`src/rtl/alu_seq.sv`:
```
// Sequential ALU: captures operands on start, runs single-cycle logic/arithmetic ops
// and multi-cycle shift-left and unsigned multiply, then holds result and flags.
module alu_seq #(
    parameter int unsigned WIDTH = 8,
    parameter int unsigned SHW   = $clog2(WIDTH)
) (
    input  logic             clk,
    input  logic             reset,
    input  logic             start,
    input  logic [2:0]       aluop,
    input  logic [WIDTH-1:0] a,
    input  logic [WIDTH-1:0] b,
    output logic             busy,
    output logic             done,
    output logic [WIDTH-1:0] y,
    output logic             c,
    output logic             v,
    output logic             n,
    output logic             z,
    output logic             p
);

    localparam int unsigned CW = $clog2(WIDTH + 1);

    typedef enum logic [0:0] {StIdle, StRun} state_e;

    state_e               state_q, state_d;
    logic [CW-1:0]        cnt_q, cnt_d;
    logic [2:0]           op_q, op_d;
    logic [WIDTH-1:0]     a_q, a_d;
    logic [WIDTH-1:0]     b_q, b_d;
    logic [2*WIDTH-1:0]   prod_q, prod_d;
    logic                 sc_q, sc_d;
    logic                 done_q, done_d;
    logic [WIDTH-1:0]     y_q, y_d;
    logic                 c_q, c_d, v_q, v_d, n_q, n_d, z_q, z_d, p_q, p_d;

    logic [WIDTH:0]       sum;
    logic [WIDTH:0]       step_sum;
    logic [WIDTH-1:0]     res_y;
    logic                 res_c;
    logic                 res_v;

    // Final result from the captured operands and the iteration registers.
    always_comb begin
        sum   = '0;
        res_y = '0;
        res_c = 1'b0;
        res_v = 1'b0;
        unique case (op_q)
            3'd0: begin
                sum   = {1'b0, a_q} + {1'b0, b_q};
                res_y = sum[WIDTH-1:0];
                res_c = sum[WIDTH];
                res_v = (a_q[WIDTH-1] == b_q[WIDTH-1]) && (res_y[WIDTH-1] != a_q[WIDTH-1]);
            end
            3'd1: begin
                sum   = {1'b0, a_q} + {1'b0, ~b_q} + {{WIDTH{1'b0}}, 1'b1};
                res_y = sum[WIDTH-1:0];
                res_c = sum[WIDTH];
                res_v = (a_q[WIDTH-1] != b_q[WIDTH-1]) && (res_y[WIDTH-1] != a_q[WIDTH-1]);
            end
            3'd2: res_y = a_q & b_q;
            3'd3: res_y = a_q | b_q;
            3'd4: res_y = a_q ^ b_q;
            3'd5: res_y = ~a_q;
            3'd6: begin
                res_y = a_q;
                res_c = sc_q;
            end
            3'd7: begin
                res_y = prod_q[WIDTH-1:0];
                res_c = |prod_q[2*WIDTH-1:WIDTH];
            end
        endcase
    end

    // Shift-add step: high half accumulates, low half holds the remaining multiplier bits.
    assign step_sum = {1'b0, prod_q[2*WIDTH-1:WIDTH]} + (prod_q[0] ? {1'b0, a_q} : '0);

    always_comb begin
        state_d = state_q;
        cnt_d   = cnt_q;
        op_d    = op_q;
        a_d     = a_q;
        b_d     = b_q;
        prod_d  = prod_q;
        sc_d    = sc_q;
        done_d  = 1'b0;
        y_d     = y_q;
        c_d     = c_q;
        v_d     = v_q;
        n_d     = n_q;
        z_d     = z_q;
        p_d     = p_q;
        unique case (state_q)
            StIdle: begin
                if (start) begin
                    a_d     = a;
                    b_d     = b;
                    op_d    = aluop;
                    sc_d    = 1'b0;
                    prod_d  = {{WIDTH{1'b0}}, b};
                    state_d = StRun;
                    if (aluop == 3'd6) begin
                        cnt_d = CW'(b[SHW-1:0]);
                    end else if (aluop == 3'd7) begin
                        cnt_d = CW'(WIDTH);
                    end else begin
                        cnt_d = '0;
                    end
                end
            end
            StRun: begin
                if (cnt_q != '0) begin
                    cnt_d = cnt_q - CW'(1);
                    if (op_q == 3'd6) begin
                        sc_d = a_q[WIDTH-1];
                        a_d  = {a_q[WIDTH-2:0], 1'b0};
                    end else if (op_q == 3'd7) begin
                        prod_d = {step_sum, prod_q[WIDTH-1:1]};
                    end
                end else begin
                    y_d     = res_y;
                    c_d     = res_c;
                    v_d     = res_v;
                    n_d     = res_y[WIDTH-1];
                    z_d     = (res_y == '0);
                    p_d     = ^res_y;
                    done_d  = 1'b1;
                    state_d = StIdle;
                end
            end
        endcase
    end

    always_ff @(posedge clk) begin
        if (reset) begin
            state_q <= StIdle;
            cnt_q   <= '0;
            op_q    <= '0;
            a_q     <= '0;
            b_q     <= '0;
            prod_q  <= '0;
            sc_q    <= 1'b0;
            done_q  <= 1'b0;
            y_q     <= '0;
            c_q     <= 1'b0;
            v_q     <= 1'b0;
            n_q     <= 1'b0;
            z_q     <= 1'b0;
            p_q     <= 1'b0;
        end else begin
            state_q <= state_d;
            cnt_q   <= cnt_d;
            op_q    <= op_d;
            a_q     <= a_d;
            b_q     <= b_d;
            prod_q  <= prod_d;
            sc_q    <= sc_d;
            done_q  <= done_d;
            y_q     <= y_d;
            c_q     <= c_d;
            v_q     <= v_d;
            n_q     <= n_d;
            z_q     <= z_d;
            p_q     <= p_d;
        end
    end

    assign busy = (state_q == StRun);
    assign done = done_q;
    assign y    = y_q;
    assign c    = c_q;
    assign v    = v_q;
    assign n    = n_q;
    assign z    = z_q;
    assign p    = p_q;

endmodule
```
`config.mk`:
```
export PLATFORM = asap7
export DESIGN_NAME = alu_seq
export DESIGN_NICKNAME = d
export VERILOG_FILES = /design/src/rtl/alu_seq.sv
export SDC_FILE = /design/constraint.sdc
export NUM_CORES = 1
export LEC_CHECK = 0
export ABC_AREA = 1
export BUFFER_PORTS_ARGS = -buffer_cell BUFx2_ASAP7_75t_R
export CAP_MARGIN = 10
export CORE_AREA = 1.5 1.5 12.3 15.2
export CORNER = TC
export DETAILED_ROUTE_END_ITERATION = 7
export DIE_AREA = 0 0 13.8 16.7
export PLACE_DENSITY = 0.67
export SLEW_MARGIN = 20
export SYNTH_ARGS = -nofsm -noshare
export SYNTH_HDL_FRONTEND = slang
export SYNTH_SLANG_ARGS = --single-unit
```
`constraint.sdc`:
```
# times in ps, capacitances in fF
create_clock -name clk -period 375 [get_ports clk]
set_input_delay 18.75 -clock clk [delete_from_list [all_inputs] [get_ports clk]]
set_output_delay 18.75 -clock clk [all_outputs]
set_load 1 [all_outputs]
```
After elaboration in Yosys (flattened, before gate mapping)
Cells that the tools add are included.

storage, ports and cells
  flip-flop bits (word level) = 55
  input bits = 22

cells by class
  $add $sub $neg = 5
  equality and inequality tests = 18
  muxes and demuxes = 26
  bitwise logic cells = 7
  reduce and logical (&&, ||, !) cells = 13

operators by type and width
  cell                   count
  $mux W16               4
  $pmux W8 S8            1
  $mux W8                4
  $pmux W16 S2           1
  $add A8 B8 Y9          3
  $eq A3 B3 Y1 const B   6
  $mux W4                4
  $not A8 Y8             2
  $pmux W8 S2            1
  $add A9 B1 Y9 const B  1
  $and A8 B8 Y8          1
  $logic_not A8 Y1       1
  $or A8 B8 Y8           1
  $pmux W4 S2            1
  $reduce_or A8 Y1       1
  $reduce_xor A8 Y1      1
  $xor A8 B8 Y8          1
  $eq A3 B2 Y1 const B   2
  $mux W1                6
  $ne A2 B1 Y1 const B   3
  $pmux W1 S2            3
  $reduce_and A2 Y1      3
  $ne A2 B2 Y1 const B   2
  $pmux W1 S4            1
  11 further kinds       15

Longest topological paths before layout
Gate-level depths: netlist of the first run.

  depth in word-level cells = 6
  mapped depth = 16
  mapped depth without buffers = 16

Least setup slack after synthesis of the first run
OpenSTA, ideal clock, no wires.

  kind = register to register
  start point = register prod_q[0]
  end point = register prod_q[14]
  data arrival time = 396.3 ps
  data required time = 356.3 ps
  slack = -40.0 ps
  cell stages (with the launch flop) = 15
  path buffers = 1
  period minus slack after synthesis = 415.0 ps
  cells stage by stage = DFFHQNx1 > BUFx2 > INVx1 > AO21x1 > AND2x2 > INVx1 > OAI21x1 > AO221x1 > NAND2x1 > FAx1 > FAx1 > AND3x1 > OA21x2 > OA21x2 > OA21x2

on the way
  word-level cells in the longest chain between the ends = 6

RTL lines
  what                    RTL line  RTL
  from (decl)             32        logic [2*WIDTH-1:0] prod_q, prod_d;
  from (signal assigned)  159       prod_q <= prod_d;
  $mux W8                 79        assign step_sum = {1'b0, prod_q[2*WIDTH-1:WIDTH]} + (prod_q[0] ? {1'b0, a_q} : '0);
  $add A8 B8 Y9           79
  $mux W16                120       end else if (op_q == 3'd7) begin
  $mux W16                117       if (op_q == 3'd6) begin
  $mux W16                115       if (cnt_q != '0) begin
  $pmux W16 S2            96        unique case (state_q)

Every way passes these cells. The select of a mux whose other input is x is not followed.
A chain may end at the register's enable or synchronous reset.

Final worst setup path of the first run
Ends and elaborated chain as after synthesis.

==> results of run 1 <==
[flip-flops by register name, indices dropped and copies added, names as in the netlist]
register / cells
sc_q: 1
v: 1
y: 8
c: 1
done: 1
prod_q: 16
op_q: 3
busy: 1
z: 1
a_q: 8
cnt_q: 4
p: 1
b_q: 8
[synth_stat cells (all sizes together)]
master / count
NAND2: 55
FA: 6
OR3: 9
AO21: 41
XOR2: 10
OA21: 73
OA211: 8
AOI22: 12
AND4: 3
AO22: 6
NOR2: 61
AO32: 3
AND2: 17
OAI22: 1
AO221: 1
AOI221: 2
OAI21: 27
NOR3: 3
AOI21: 27
OA22: 1
BUF: 33
XNOR2: 7
INV: 80
NAND3: 7
AND3: 22
AOI211: 1
DFFHQN: 54
[cells by family (layout without fill, tap and decap cells)]
logic type                 count (synthesis)  count (layout)
xor gates and xnor gates                  17              17
and+or+nand+nor                          177             177
DFF                                       54              54
buffers and inverters                    113             214
AOI/OAI and AO/OA                        203             203
adders and majority gates                  6               6
[placed cells by master (no fill, tap or decap), types with 7 or more instances in the layout]
cell type,n
AOI22x1,12
NOR2x1,58
AND2x2,16
XOR2x2,7
NAND2x2,13
NAND3x1,7
INVx2,11
AOI21x1,27
NAND2x1,42
OA21x2,73
OAI21x1,27
AO21x1,41
AND3x1,22
DFFHQNx1,54
OR3x1,9
OA211x2,8
INVx1,66
BUFx2,66
BUFx3,54
[metrics by stage]
step | setup WS, ps | util (%) | cells
after detailed placement | -18.56 | 50.37 | 724
final | -17.94 | 53.20 | 771
after floorplan | -19.13 | - | 570
after global routing | -28.79 | 53.20 | 771
after CTS | -11.95 | 52.56 | 763
after global placement | -12.47 | 50.37 | 724
[area by class of cell]
cell class / instances / area [µm²]
fill: 794 / 67.90
sequential: 54 / 15.75
clock buffer: 6 / 0.7144
clock inverter: 2 / 0.1895
timing repair buffer: 126 / 10.41
multi-input combinational: 403 / 43.45
inverter: 80 / 3.747
tap: 100 / 2.916
[metal layers]
metal  wire length (µm)  share of wire, %  global-route usage (%)
M2                  532                37                   15.64
M3                  811                56                   17.88
M4                   82               5.7                   1.300
M5                   21               1.5                   1.242
M6                    0                 0                       0
M7                    0                 0                       0
[worst paths after layout]
kind                              endpoint  slack (ps)  depth (start not counted)
worst min register to register           v          63                          1
worst min-delay path            prod_q[13]           6                          3
worst max-delay path            prod_q[14]         -18                         13
worst max register to register  prod_q[14]         -18                         13
[report_power, final]
group / total [mW] / internal [mW] / leakage, nW / switching, mW
clock network: 0.0989 / 0.0387 / 1.13 / 0.0602
logic: 0.289 / 0.128 / 57.7 / 0.161
registers: 0.208 / 0.193 / 12.1 / 0.0158
[what timing repair did]
item	CTS	global route
resized for setup	0	5
setup buffers	1	8
setup endpoints to repair	3	4
hold endpoints to repair	27	0
hold buffers	30	0
pin swaps	3	18
[worst reg2reg max path, stage by stage, from the launching register on]
cell and delay [ps]:
DFFHQNx1 76, OR3x1 41, AND2x2 26, INVx2 9, OAI21x1 12, AO221x1 32
NAND2x1 19, FAx1 24, BUFx3 27, FAx1 27, AND3x1 31, OA21x2 21
OA21x2 20, OA21x2 21
==> results.ini, run 1 <==
[die]
num_rows = 50
io_pins = 37
core_area_um2 = 145.1
initial_core_util_pct = 45.24
dieArea_um2 = 230.5
dieHeight_um = 16.70
die_width_um = 13.80

[flow_run]
maxCapViolCount = 0

[clocking]
clk_pin_slew_ps = 31
clk_latency_ps = 62
numCtsBuffers = 5
clock-sinks = 54
htreeDepth = 2
clock_path_buffers = 2
clockRootBuffer = BUFx4
tritoncts = built

[global_route]
grt_pass1_wl_mm = 2.335
grt_start_max_net_pins = 45
grt_pass1_vias = 4934
grt_usage_pct = 7.583
grt_overflow = 0

[yosys]
synth_comb_area_leader = compound AO/OA/AOI/OAI gates
synth_xor_area_share_pct = 4.244
synth_largest_area_cell = DFFHQNx1
synth_compound_area_share_pct = 33.79
avgSynthCellArea_um2 = 0.1151
syn-cell-area_um2 = 65.63
synthCells = 570
synth_area_leaders = DFFHQNx1, OA21x2, NOR2x1
ys_types = 37
synth_nets = 598
ys_seq_elements = 54
synth_top_area_share_pct = 23.99
yosysSeqAreaShare_pct = 23.99
synth_fa_ha_area_share_pct = 1.866
ys_warn_count = 1
synth-simple-area-share_pct = 26.19

[run_status]
status = complete, but fails checks
violations = negative setup slack

[detailed_routing]
vias = 5094
drtPass1Iterations = 3
wl_per_cell_um = 1.878
drc = 0
finalWirelength_mm = 1.448
final_antenna_net_count = 0
drt_iter0_drc = 53
viasPerCell = 6.607

[timing]
setup_violations = 3
tns_ps = -30.77
worst_clock_skew_ps = 5.543
maxSlewHeadroom_pct = 55.88
finalCritPeriodShare_pct = 104.8
fin_ws_ps = -17.94
fmax_mhz = 2545
holdWs_ps = 5.791
rsz0062_at_grt = true
maxSlewViolCount = 0
period_minus_slack_ps = 392.9
hold_violations = 0
worstMarginPinSlew_ps = 141.2

[power]
p_leak_nw = 71.01
ir_drop_v = 0.003012
p_per_area_mw_per_mm2 = 7728
power_uw = 596.4

[final_layout]
post-route-cell-area_um2 = 77.17
nNetsFinal = 698
area_delta_synth_final_pct = 17.60
diodes = 0
drive_gt1_share_pct = 41.28

[critical_path]
cp.arrival_ps = 445
crit_start = prod_q[0]
cp_slowest_stage_delay_ps = 76
worst_ep_required_time_ps = 427
crit_path_end_kind = flip-flop
cp_cell_sequence = OR3x1 -> AND2x2 -> INVx2 -> OAI21x1 -> AO221x1 -> NAND2x1 -> FAx1 -> BUFx3 -> FAx1 -> AND3x1 -> OA21x2 -> OA21x2 -> OA21x2
crit_top_cell = OA21x2
critical_path_class = flip-flop to flip-flop
crit_family = simple AND/OR/NAND/NOR gates
start_kind = flip-flop
crit_fanout = 5
worstPathBufferInverterCount = 2
timing.rr.start = prod_q[0]
slowest_stage = DFFHQNx1

[place]
place_congestion = 0.5681
post_dp_cell_area_um2 = 73.08
port_buffers = 36
dp_hpwl_mm = 1.159

[hold_path]
hold_path.class = input port to flip-flop
hold_start = reset

Power figures use the tool's default switching activity.
==> inputs of run 2 (changes only) <==
Settings changed: CORE_AREA 1.5 1.5 12.3 15.2 to 1.5 1.5 11.4 14.1, DIE_AREA 0 0 13.8 16.7 to 0 0 12.9 15.6, PLACE_DENSITY 0.67 to 0.77, RECOVER_POWER set to 100.
==> run 2 against run 1 <==
Compared with the run above: the run still ends with negative setup slack unresolved; cell count increased by 0.52%; non-clock buffer count increased by 12; final area increased by 1.8%; register-to-register slack got worse by 2 ps; utilization increased by 11 points; via count increased by 4.0%; worst setup slack got worse by 1.9 ps; combinational power increased by 4%; critical path type unchanged; critical endpoint unchanged; largest power group unchanged.
==> results.ini, run 2 (synthesis results as in run 1) <==
[place]
port_buffers = 36
post_dp_cell_area_um2 = 73.28
dp_hpwl_mm = 1.163
place_congestion = 0.5805

[die]
core_area_um2 = 122.7
initial_core_util_pct = 53.47
die_width_um = 12.90
io_pins = 37
dieArea_um2 = 201.2
num_rows = 46
dieHeight_um = 15.60

[critical_path]
slowest_stage = DFFHQNx2
worst_ep_required_time_ps = 427
crit_top_cell = OA21x2
cp.arrival_ps = 447
r2r.worst_path.cells = 14
critical_path_class = flip-flop to flip-flop
crit_path_end_kind = flip-flop
cp_slowest_stage_delay_ps = 81
crit_fanout = 6
crit_family = compound AO/OA/AOI/OAI gates
worstPathBufferInverterCount = 2
start_kind = flip-flop
cp_cell_sequence = NOR2x1 -> NAND2x1 -> AO22x2 -> OAI21x1 -> AO221x1 -> NAND2x1 -> FAx1 -> BUFx3 -> FAx1 -> BUFx3 -> AOI21x1 -> OA21x2 -> OA21x2 -> OA21x2
reg2reg_slack_ps = -20
crit_cells = 14

[timing]
period_minus_slack_ps = 394.8
finalCritPeriodShare_pct = 105.3
worst_clock_skew_ps = 4.133
fmax_mhz = 2533
worstMarginPinSlew_ps = 141.7
hold_violations = 0
fin_ws_ps = -19.80
setup_violations = 3
maxSlewViolCount = 0
rsz0062_at_grt = true
maxSlewHeadroom_pct = 55.73
tns_ps = -40.30

[global_route]
grt_overflow = 0
grt_usage_pct = 8.907
grt_pass1_vias = 5072
grt_start_max_net_pins = 37
grt_pass1_wl_mm = 2.355

[detailed_routing]
wl_per_cell_um = 1.894
drc = 0
m4_wirelength_um = 102
finalWirelength_mm = 1.468
drt_iter0_drc = 67
viasPerCell = 6.839
wl_m3_um = 824
final_antenna_net_count = 0
vias = 5300
wirelength_m2_um = 496
drtPass1Iterations = 3

[final_layout]
drive_gt1_share_pct = 42.90
nNetsFinal = 710
top_register = prod_q
final_cell_mix = OA21x2, BUFx2, INVx1
post-route-cell-area_um2 = 78.59
largest_reg_flops = 16
diodes = 0
final_common_cell = OA21x2
area_delta_synth_final_pct = 19.75

[clocking]
clockRootBuffer = BUFx4
numCtsBuffers = 5
clk_pin_slew_ps = 31
clock_path_buffers = 2
clk_latency_ps = 61
clock-sinks = 54
tritoncts = built
htreeDepth = 2

[power]
p_leak_nw = 73.54
p_per_area_mw_per_mm2 = 7857
power_uw = 617.4
ir_drop_v = 0.002345

[run_status]
status = complete, but fails checks
violations = negative setup slack

[flow_run]
maxCapViolCount = 0

[hold_path]
hold_path.class = input port to flip-flop
hold_depth = 5

## run 2: changes by cell type in the layout (fill, tap and decap cells not counted), sizes merged
cell     previous run  this run
CKINVDC             0         1
BUF               132       145
INV                82        80
## run 2: per-layer routing
metal  GRT usage, %  share of wire [%]
M2            17.59                 34
M3            21.13                 56
M4            1.386                6.9
M5            2.330                3.1
M6                0                  0
M7                0                  0
## run 2: worst paths after layout
path                                start          to
worst max register to register  prod_q[0]  prod_q[14]
worst max-delay path            prod_q[0]  prod_q[14]
worst min register to register          v           v
worst min-delay path                 b[5]   prod_q[5]
## run 2: stage by stage
| step | hold WS (ps) | util, % | std cells | worst slack, ps |
|---|---|---|---|---|
| after floorplan | 25.74 | - | 570 | -19.13 |
| after global placement | 46.46 | 59.71 | 721 | -22.45 |
| after detailed placement | 46.63 | 59.71 | 721 | -30.48 |
| after CTS | 7.481 | 63.35 | 768 | -14.44 |
| after global routing | 7.715 | 64.03 | 775 | -31.72 |
| final | 8.571 | 64.03 | 775 | -19.80 |
## run 2: what timing repair did
| action | CTS | global route |
|---|---|---|
| hold buffers | 31 | 0 |
| setup endpoints to repair | 3 | 4 |
| pin swaps | 21 | 33 |
| endpoints found under the hold margin | 29 | 0 |
| setup buffers | 8 | 7 |
| resized for setup | 7 | 10 |
## run 2: tightest hold or removal path, cell delays in order
cell and delay [ps]:
BUFx2 15, BUFx2 18, NAND2x1 9, OA21x2 18
AOI21x1 8
## run 2: report_power, final
part,internal [mW],switching (mW)
sequential,0.193,0.0154
clock,0.0487,0.0592
combinational,0.135,0.166
## run 2: final cells by class
| type | count | area, µm² |
|---|---|---|
| Inverter | 80 | 3.776 |
| Clock buffer | 7 | 0.9185 |
| Fill cell | 677 | 44.15 |
| Clock inverter | 1 | 0.3208 |
| Multi-Input combinational cell | 403 | 43.52 |
| Tap cell | 92 | 2.683 |
| Sequential cell | 54 | 15.78 |
| Timing Repair Buffer | 138 | 11.59 |
